==> src/rtl/ram_arb_pkg.sv <==
// ----------------------------------------------------------------------------
// ram_arb_pkg
// Shared definitions for the two-port register-bank arbiter:
//   - default bank geometry (word width, depth, address width)
//   - default maximum run of locked grants
//   - lock FSM state encoding (IDLE, LOCK0, LOCK1)
// Optional feature macro used by the design: ARB_LOCK_EN
// ----------------------------------------------------------------------------
package ram_arb_pkg;

  localparam int DEF_WIDTH    = 16;
  localparam int DEF_DEPTH    = 8;
  localparam int DEF_ADDR_W   = 3;
  localparam int DEF_MAX_LOCK = 4;

  typedef enum logic [1:0] {
    IDLE  = 2'd0,
    LOCK0 = 2'd1,
    LOCK1 = 2'd2
  } lock_state_e;

endpackage : ram_arb_pkg

==> src/rtl/ram8_bank.sv <==
// ----------------------------------------------------------------------------
// ram8_bank
// DEPTH x WIDTH register bank built from individual DFFs, each with its own
// load mux. Writes take effect at the rising edge where load = 1; reads are
// combinational, so a word written at edge k is visible right after edge k.
// Ports:
//   CLK   in   rising-edge clock
//   RST_N in   asynchronous active-low reset, clears every word to 0
//   load  in   write enable for the word selected by addr
//   addr  in   word address (ADDR_W bits)
//   din   in   write data (WIDTH bits)
//   dout  out  combinational read of the word selected by addr
// ----------------------------------------------------------------------------
module ram8_bank
  import ram_arb_pkg::*;
#(
  parameter int WIDTH  = DEF_WIDTH,
  parameter int DEPTH  = DEF_DEPTH,
  parameter int ADDR_W = DEF_ADDR_W
) (
  input  logic              CLK,
  input  logic              RST_N,
  input  logic              load,
  input  logic [ADDR_W-1:0] addr,
  input  logic [WIDTH-1:0]  din,
  output logic [WIDTH-1:0]  dout
);

  logic [WIDTH-1:0] words [DEPTH];

  genvar gi, gb;
  generate
    for (gi = 0; gi < DEPTH; gi++) begin : g_word
      logic word_sel;
      assign word_sel = load && (addr == ADDR_W'(gi));

      for (gb = 0; gb < WIDTH; gb++) begin : g_bit
        logic bit_q;

        // Load mux in front of every storage bit: recirculate unless selected.
        always_ff @(posedge CLK or negedge RST_N) begin
          if (!RST_N) begin
            bit_q <= 1'b0;
          end else begin
            bit_q <= word_sel ? din[gb] : bit_q;
          end
        end

        assign words[gi][gb] = bit_q;
      end
    end
  endgenerate

  assign dout = words[addr];

endmodule : ram8_bank

==> src/rtl/ram8_arbiter.sv <==
// ----------------------------------------------------------------------------
// ram8_arbiter
// Round-robin arbiter granting at most one access per cycle from two
// requesters (port 0 = CPU, port 1 = loader/debug) onto a shared ram8_bank.
// Reads return data one cycle after acceptance via registered responses.
// Optional feature macro: ARB_LOCK_EN -- when defined, a requester can hold
// the bank for up to MAX_LOCK consecutive grants using its lock input; when
// undefined the lock inputs are ignored and arbitration is pure round-robin.
// Ports:
//   CLK, RST_N                  clock, asynchronous active-low reset
//   reqN_valid/ready            request handshake (ready is combinational)
//   reqN_we/addr/wdata/lock     request attributes, held stable until ready
//   rspN_valid/rdata            one-cycle read response pulse / held data
//   busy_owner                  port that won the most recent grant
// ----------------------------------------------------------------------------
module ram8_arbiter
  import ram_arb_pkg::*;
#(
  parameter int WIDTH    = DEF_WIDTH,
  parameter int DEPTH    = DEF_DEPTH,
  parameter int ADDR_W   = DEF_ADDR_W,
  parameter int MAX_LOCK = DEF_MAX_LOCK
) (
  input  logic              CLK,
  input  logic              RST_N,
  input  logic              req0_valid,
  output logic              req0_ready,
  input  logic              req0_we,
  input  logic [ADDR_W-1:0] req0_addr,
  input  logic [WIDTH-1:0]  req0_wdata,
  input  logic              req0_lock,
  output logic              rsp0_valid,
  output logic [WIDTH-1:0]  rsp0_rdata,
  input  logic              req1_valid,
  output logic              req1_ready,
  input  logic              req1_we,
  input  logic [ADDR_W-1:0] req1_addr,
  input  logic [WIDTH-1:0]  req1_wdata,
  input  logic              req1_lock,
  output logic              rsp1_valid,
  output logic [WIDTH-1:0]  rsp1_rdata,
  output logic              busy_owner
);

  // rr_q names the port preferred when both request (0 -> port 0 first).
  logic             rr_q, rr_d;
  logic             busy_q, busy_d;
  logic             rsp0_valid_q, rsp0_valid_d;
  logic             rsp1_valid_q, rsp1_valid_d;
  logic [WIDTH-1:0] rsp0_rdata_q, rsp0_rdata_d;
  logic [WIDTH-1:0] rsp1_rdata_q, rsp1_rdata_d;

  logic              elig0, elig1;
  logic              gnt0, gnt1, xfer;
  logic              bank_load;
  logic [ADDR_W-1:0] bank_addr;
  logic [WIDTH-1:0]  bank_din, bank_dout;

`ifdef ARB_LOCK_EN
  localparam int LCNT_W = $clog2(MAX_LOCK + 1);

  lock_state_e       lock_state_q, lock_state_d;
  logic [LCNT_W-1:0] lcnt_q, lcnt_d;
`else
  // Lock inputs and MAX_LOCK have no function without the lock feature.
  logic unused_lock;
  assign unused_lock = req0_lock ^ req1_lock ^ (MAX_LOCK > 0);
`endif

  // --------------------------------------------------------------------------
  // Grant selection. Ready is forced low while reset is asserted so no
  // handshake can complete during reset.
  // --------------------------------------------------------------------------
  always_comb begin
    elig0 = req0_valid;
    elig1 = req1_valid;
`ifdef ARB_LOCK_EN
    // While locked, the other port is shut out even if the owner is idle.
    if (lock_state_q == LOCK0) elig1 = 1'b0;
    if (lock_state_q == LOCK1) elig0 = 1'b0;
`endif
    gnt0 = RST_N && elig0 && (!elig1 || !rr_q);
    gnt1 = RST_N && elig1 && !gnt0;
  end

  assign req0_ready = gnt0;
  assign req1_ready = gnt1;
  assign xfer       = gnt0 | gnt1;

  // --------------------------------------------------------------------------
  // Bank sequencing and next-state for arbitration / response registers.
  // --------------------------------------------------------------------------
  always_comb begin
    bank_addr = gnt1 ? req1_addr  : req0_addr;
    bank_din  = gnt1 ? req1_wdata : req0_wdata;
    bank_load = (gnt0 && req0_we) || (gnt1 && req1_we);

    // After any transfer the other port becomes preferred; this also yields
    // the forced hand-over when a lock run expires.
    rr_d   = xfer ? gnt0 : rr_q;
    busy_d = xfer ? gnt1 : busy_q;

    rsp0_valid_d = gnt0 && !req0_we;
    rsp1_valid_d = gnt1 && !req1_we;
    rsp0_rdata_d = rsp0_valid_d ? bank_dout : rsp0_rdata_q;
    rsp1_rdata_d = rsp1_valid_d ? bank_dout : rsp1_rdata_q;
  end

  always_ff @(posedge CLK or negedge RST_N) begin
    if (!RST_N) begin
      rr_q         <= 1'b0;
      busy_q       <= 1'b0;
      rsp0_valid_q <= 1'b0;
      rsp1_valid_q <= 1'b0;
      rsp0_rdata_q <= '0;
      rsp1_rdata_q <= '0;
    end else begin
      rr_q         <= rr_d;
      busy_q       <= busy_d;
      rsp0_valid_q <= rsp0_valid_d;
      rsp1_valid_q <= rsp1_valid_d;
      rsp0_rdata_q <= rsp0_rdata_d;
      rsp1_rdata_q <= rsp1_rdata_d;
    end
  end

`ifdef ARB_LOCK_EN
  // --------------------------------------------------------------------------
  // Lock FSM. lcnt counts grants in the current locked run, including the
  // grant that entered the lock, so a run is at most MAX_LOCK grants long.
  // --------------------------------------------------------------------------
  always_comb begin
    lock_state_d = lock_state_q;
    lcnt_d       = lcnt_q;
    case (lock_state_q)
      IDLE: begin
        // With MAX_LOCK <= 1 the entering grant already exhausts the run.
        if (gnt0 && req0_lock && (MAX_LOCK > 1)) begin
          lock_state_d = LOCK0;
          lcnt_d       = LCNT_W'(1);
        end else if (gnt1 && req1_lock && (MAX_LOCK > 1)) begin
          lock_state_d = LOCK1;
          lcnt_d       = LCNT_W'(1);
        end
      end
      LOCK0: begin
        if (gnt0) begin
          if (!req0_lock || (lcnt_q == LCNT_W'(MAX_LOCK - 1))) begin
            lock_state_d = IDLE;
          end else begin
            lcnt_d = lcnt_q + LCNT_W'(1);
          end
        end
      end
      LOCK1: begin
        if (gnt1) begin
          if (!req1_lock || (lcnt_q == LCNT_W'(MAX_LOCK - 1))) begin
            lock_state_d = IDLE;
          end else begin
            lcnt_d = lcnt_q + LCNT_W'(1);
          end
        end
      end
      default: lock_state_d = IDLE;
    endcase
  end

  always_ff @(posedge CLK or negedge RST_N) begin
    if (!RST_N) begin
      lock_state_q <= IDLE;
      lcnt_q       <= '0;
    end else begin
      lock_state_q <= lock_state_d;
      lcnt_q       <= lcnt_d;
    end
  end
`endif

  ram8_bank #(
    .WIDTH  (WIDTH),
    .DEPTH  (DEPTH),
    .ADDR_W (ADDR_W)
  ) u_bank (
    .CLK   (CLK),
    .RST_N (RST_N),
    .load  (bank_load),
    .addr  (bank_addr),
    .din   (bank_din),
    .dout  (bank_dout)
  );

  assign rsp0_valid = rsp0_valid_q;
  assign rsp1_valid = rsp1_valid_q;
  assign rsp0_rdata = rsp0_rdata_q;
  assign rsp1_rdata = rsp1_rdata_q;
  assign busy_owner = busy_q;

endmodule : ram8_arbiter

==> config.mk <==
export PLATFORM = asap7
export DESIGN_NAME = ram8_arbiter
export DESIGN_NICKNAME = d
export VERILOG_FILES = /design/src/rtl/ram_arb_pkg.sv /design/src/rtl/ram8_bank.sv /design/src/rtl/ram8_arbiter.sv
export SDC_FILE = /design/constraint.sdc
export NUM_CORES = 1
export LEC_CHECK = 0
export ABC_AREA = 1
export BUFFER_PORTS_ARGS = -buffer_cell BUFx2_ASAP7_75t_R
export CORE_MARGIN = 1
export CORE_UTILIZATION = 28
export CORNER = BC
export DETAILED_ROUTE_END_ITERATION = 10
export GPL_ROUTABILITY_DRIVEN = 0
export GPL_TIMING_DRIVEN = 1
export PLACE_DENSITY = 0.56
export RECOVER_POWER = 50
export SLEW_MARGIN = 20
export SYNTH_ARGS = -nofsm -noshare
export SYNTH_HDL_FRONTEND = slang
export SYNTH_SLANG_ARGS = --single-unit
==> constraint.sdc <==
# times in ps, capacitances in fF
create_clock -name CLK -period 290 [get_ports CLK]
set_input_delay 43.5 -clock CLK [delete_from_list [all_inputs] [get_ports CLK]]
set_output_delay 43.5 -clock CLK [all_outputs]
set_load 2 [all_outputs]
==> results of run 1 <==
==> layer usage <==
layer	share of wire	wire (um)
M7	0	0
M6	0	0
M5	0.011	34
M4	0.097	312
M3	0.43	1380
M2	0.46	1480
==> cells in the final DEF, fill, tap and decap left out, types with 17 or more instances in the layout <==
cell and instances:
DFFASRHQNx1 164, NAND2x1 198, OAI21x1 97, BUFx6f 20, BUFx16f 17, AO21x1 20
TIEHIx1 164, AOI21x1 160, INVx1 44, BUFx3 26, OA21x2 130, BUFx2 87
AND2x2 18
==> worst max path at each step <==
stage	from	end	slack [ps]	cells after the start
after floorplan	rr_q	u_bank.g_word[1].g_bit[7].bit_q	55	10
after global placement	RST_N	u_bank.g_word[0].g_bit[11].bit_q	18	11
after detailed placement	RST_N	u_bank.g_word[0].g_bit[12].bit_q	16	11
after CTS	rr_q	rsp0_rdata[12]	22	9
after global routing	rr_q	rsp1_rdata[1]	5	9
final	rr_q	rsp0_rdata[1]	15	9
==> state kept, by name, indices dropped and copies added, names as in the netlist <==
| name | count |
|---|---|
| busy_owner | 1 |
| u_bank.g_word.g_bit.bit_q | 128 |
| rr_q | 1 |
| rsp1_rdata | 16 |
| rsp0_rdata | 16 |
| rsp0_valid | 1 |
| rsp1_valid | 1 |
==> power by group <==
group	switching, mW	internal (mW)	leakage, nW
logic	0.552	0.551	53.4
registers	0.241	1.23	20.0
clock network	0.374	0.716	7.42
==> cell families (layout without fill, tap and decap cells) <==
logic type | after synthesis | count (layout) | synth area share
compound gates | 408 | 408 | 0.331
simple gates | 237 | 237 | 0.157
flops | 164 | 164 | 0.455
buf+inv | 115 | 210 | 0.0569
other cells | 1 | 164 | 0.000320
==> critical path: cells and delay by family, from the launching register on <==
family	cells	cell delay, ps
compound gates	4	95
simple gates	3	56
flops	1	49
buf+inv	2	41
==> final cells by class <==
class,count,area (um2)
well taps,162,4.72
repair buffers,131,11.6
clock buffers,28,7.28
tie cells,164,7.17
flip-flops and latches,164,62.2
inverters,47,2.13
clock inverters,4,0.335
fillers,2265,320
multi-input cells,645,66.9
==> stage by stage <==
| stage | hold slack [ps] | power [mW] | setup WS, ps | cells | area, um2 |
|---|---|---|---|---|---|
| floorplan | 26.6 | 2.39 | 54.6 | 1088 | 144 |
| global placement | 49.0 | 2.58 | 17.8 | 1312 | 155 |
| detailed placement | 48.7 | 2.58 | 15.8 | 1312 | 155 |
| CTS | 10.9 | 3.68 | 21.8 | 1344 | 162 |
| global route | 19.1 | 3.77 | 5.31 | 1345 | 162 |
| finish | 17.9 | 3.66 | 14.6 | 1345 | 162 |
==> impl_metrics.tcl, run 1 <==
set metrics [dict create \
    rsz0062_at_grt "no" \
    port_buffers 80 \
    grt_remaining_overflow 0 \
    io_pins 83 \
    grt_max_degree 116 \
    fin_crit_sh 0.949 \
    dp_hpwl_mm 2.21 \
    drive_gt1_frac 0.280 \
    status "complete, no violations" \
    seq_area_frac_synth 0.455 \
    crit_chain "AOI211x1, NAND2x1, NAND2x2, INVx2, BUFx6f, OAI21x1, AOI21x1, OAI21x1, NAND2x1" \
    netlist-cell-type-count 22 \
    slowest_delay_ps 51 \
    start_kind "flip-flop" \
    die_h_um 24.1 \
    drtIter0Drc 146 \
    drt.antenna.violating_nets 0 \
    synth_top_area_cell "DFFASRHQNx1" \
    via_per_inst 7.05 \
    synth_ff_type "DFFASRHQNx1" \
    p_leak_nw 80.8 \
    clk_pin_slew_ps 11 \
    rows 81 \
    cts_tree "built" \
    htreeDepth 4 \
    timing.rr.end "rsp0_rdata[1]" \
    async_flop_share 1.00 \
    grt_busiest_layer "M2" \
    drt-total-wl_mm 3.21 \
    cp-end-kind "flip-flop" \
    post-cts-setup-buffer-count 0 \
    die_w_um 24.1 \
    ys_ff_latch 164 \
    critical_path_required_ps 334 \
    cts_root_buffer "BUFx8" \
    synth.most_common_cell "NAND2x1" \
    antenna_cells 0 \
    cts_resized 0 \
    setup_viol 0 \
    ys_top_cells_by_area "DFFASRHQNx1, AOI21x1, NAND2x1" \
    wl_per_cell_um 2.39 \
    cp_slowest_cell "AOI211x1" \
    drtPass1Iterations 4 \
    r2r-start "rr_q" \
    syn_inst 925 \
    ys_warn_count 1 \
    power_density_mw_per_mm2 22500 \
    grt_pass1_wl_mm 4.96 \
    max_cap_viol_count 0 \
    fin_util 0.337 \
    clock.fmax_mhz 3630 \
    syn_area_um2 137 \
    fin_skew_ps 5.63 \
    cts_buffer_depth 2 \
    use_m4 0.0253 \
    worst_pin_slew_ps 234 \
    grt_use_total 0.0684 \
    die-area_um2 580 \
    slew_viol_final 0 \
    start_util 0.284 \
    slew_headroom 0.270 \
    synth_top_area_share 0.455 \
    cts_buffers 17 \
    avgSynthCellArea_um2 0.148 \
    route.detailed.drc 0 \
    peakVddDrop_mv 9.49 \
    rrSetupSlack_ps 15 \
    use_m3 0.115 \
    critPathArrivalTime_ps 319 \
    rr_worst_depth 9 \
    nets 1216 \
    clock_sinks 164 \
    final.min_clock_period_ps 275 \
    hold_violations 0 \
    m2_usage 0.188 \
    vias 9485 \
    area_growth_syn_to_layout_pct 18.8 \
    setup_tns_ps 0 \
    worst-setup-path-type "flip-flop to flip-flop" \
    fp.coreArea_um2 482 \
    hp-class "input pin to asynchronous set/reset pin" \
    netlist_top_cells_count "NAND2x1, DFFASRHQNx1, AOI21x1" \
    insertion_delay_ps 61 \
    path_max_fanout 23 \
    first_global_vias 8376 \
    holdBufCountCts 0 \
]
Power figures use the tool's default switching activity.
==> run 2, diff against run 1 <==
--- a/config.mk
+++ b/config.mk
@@ -13,7 +13,7 @@
 export DETAILED_ROUTE_END_ITERATION = 10
 export GPL_ROUTABILITY_DRIVEN = 0
 export GPL_TIMING_DRIVEN = 1
-export PLACE_DENSITY = 0.56
+export PLACE_DENSITY = 0.5
 export RECOVER_POWER = 50
 export SLEW_MARGIN = 20
 export SYNTH_ARGS = -nofsm -noshare
==> run 2 against run 1 <==
- sequential cell count unchanged
- via count shrank 1.1%
- largest power group unchanged
- wire length increased by 2.0%
- the flow now finishes with violations (max-capacitance violations, max-slew violations)
- first-iteration DRC count increased by 57%
- sequential share of layout area hardly changed
- non-clock buffer count grew 2
- clock-buffer cell count did not move
- cell area about the same
- clock power about the same
==> impl_metrics.tcl, run 2 (synthesized netlist as in run 1, its figures left out) <==
set metrics [dict create \
    vias 9377 \
    clock.fmax_mhz 3530 \
    hold_violations 0 \
    antenna_cells 0 \
    grt_use_total 0.0698 \
    htreeDepth 4 \
    grt_max_degree 106 \
    p_leak_nw 80.4 \
    cts_resized 0 \
    clk_pin_slew_ps 10 \
    first_global_vias 8234 \
    hp-class "input pin to asynchronous set/reset pin" \
    final.min_clock_period_ps 284 \
    cts_buffer_depth 2 \
    setup_viol 0 \
    insertion_delay_ps 61 \
    cts_tree "built" \
    cp-end-kind "flip-flop" \
    port_buffers 80 \
    peakVddDrop_mv 8.79 \
    fin_skew_ps 6.66 \
    power.switching_mw 1.16 \
    io_pins 83 \
    start_util 0.284 \
    max_cap_viol_count 1 \
    slew_viol_final 15 \
    power_frac_clock 0.298 \
    critical_path_required_ps 333 \
    fp.coreArea_um2 482 \
    pwr-share-comb 0.301 \
    grt_pass1_wl_mm 5.00 \
    layout_setup_ws_ps 6.41 \
    status "complete, but fails checks" \
    cts_root_buffer "BUFx8" \
    p_total_mw 3.66 \
    grt_remaining_overflow 0 \
    drt.antenna.violating_nets 0 \
    die-area_um2 580 \
    layout.cells.non_filler 1347 \
    clock_sinks 164 \
    worst_pin_slew_ps 324 \
    nets 1218 \
    fin_crit_sh 0.978 \
    placedCellCount 1310 \
    area_growth_syn_to_layout_pct 18.7 \
    critPathArrivalTime_ps 326 \
    via_per_inst 6.96 \
    fin_util 0.337 \
    top_register "u_bank.g_word.g_bit.bit_q" \
    final_common_cell "NAND2x1" \
    start_kind "flip-flop" \
    swShare 0.317 \
    rrSetupSlack_ps 6 \
    pre_cts_ws_ps -0.445 \
    violations "max-capacitance violations, max-slew violations" \
    wl_per_cell_um 2.43 \
    largest_reg_flops 128 \
    seq_power_share 0.401 \
    drtPass1Iterations 4 \
    die_h_um 24.1 \
    path_max_fanout 14 \
    drtIter0Drc 229 \
    internal_power_mw 2.50 \
    route.detailed.drc 0 \
    rsz0062_at_grt "no" \
    worst-setup-path-type "flip-flop to flip-flop" \
    rows 81 \
    drive_gt1_frac 0.281 \
    cts_buffers 17 \
    layout_common_cells "NAND2x1, DFFASRHQNx1, TIEHIx1, AOI21x1, OA21x2" \
    power_density_mw_per_mm2 22500 \
    drt-total-wl_mm 3.28 \
    slew_headroom -0.0135 \
    dp_hpwl_mm 2.26 \
    die_w_um 24.1 \
]
==> run 2: repair_timing <==
item	in CTS	in global routing
setup endpoints to repair	0	45
endpoints found under the hold margin	2	0
hold buffers	1	0
setup buffers	0	4
==> run 2: metal layers <==
| metal | up-vias | wire (um) | track usage | share of wire |
|---|---|---|---|---|
| M1 | 3409 | - | - | - |
| M2 | 5525 | 1590 | 0.195 | 0.48 |
| M3 | 406 | 1440 | 0.120 | 0.44 |
| M4 | 37 | 211 | 0.0154 | 0.064 |
| M5 | 0 | 41 | 0.0144 | 0.013 |
| M6 | 0 | 0 | 0 | 0 |
| M7 | - | 0 | 0 | 0 |
==> run 2: critical path: stages, from the launching register on <==
cell and delay, ps:
DFFASRHQNx1 50, NOR2x1 14, OAI21x1 31, NAND2x2 35
NAND2x1 29, NOR2x1 25, NAND2x2 27, BUFx6f 22
OA21x2 20
==> run 2: cell type report <==
cell class,count,area [um2]
fill,2299,320
multi-input combinational,645,66.9
sequential,164,62.2
timing repair buffer,133,11.5
clock buffer,28,7.32
tie,164,7.17
tap,162,4.72
inverter,47,2.13
clock inverter,4,0.335
==> run 2: through the flow <==
step                hold WS, ps  TNS, ps  area, um2
finish                     11.7        0        162
global placement           47.3        0        154
detailed placement         48.1   -0.796        154
CTS                        4.56        0        162
global route               11.3        0        162
floorplan                  26.6        0        144
==> run 2: path summary, 6_finish.rpt <==
| path | to | startpoint | depth (start not counted) |
|---|---|---|---|
| max | u_bank.g_word[1].g_bit[5].bit_q | rr_q | 8 |
| max reg2reg | u_bank.g_word[1].g_bit[5].bit_q | rr_q | 8 |
| min reg2reg | busy_owner | busy_owner | 2 |
| min | busy_owner | RST_N | 3 |
| min in group CLK | busy_owner | req0_valid | 4 |
| max in group asynchronous | u_bank.g_word[4].g_bit[4].bit_q | RST_N | 4 |
==> run 2: power by group through the flow <==
stage	Combinational [mW]	Clock [mW]	Sequential (mW)
final	1.10	1.09	1.47
after global routing	1.16	1.14	1.48
after CTS	1.11	1.11	1.46
after detailed placement	1.10	0	1.48
after global placement	1.10	0	1.48
after floorplan	0.931	0	1.46
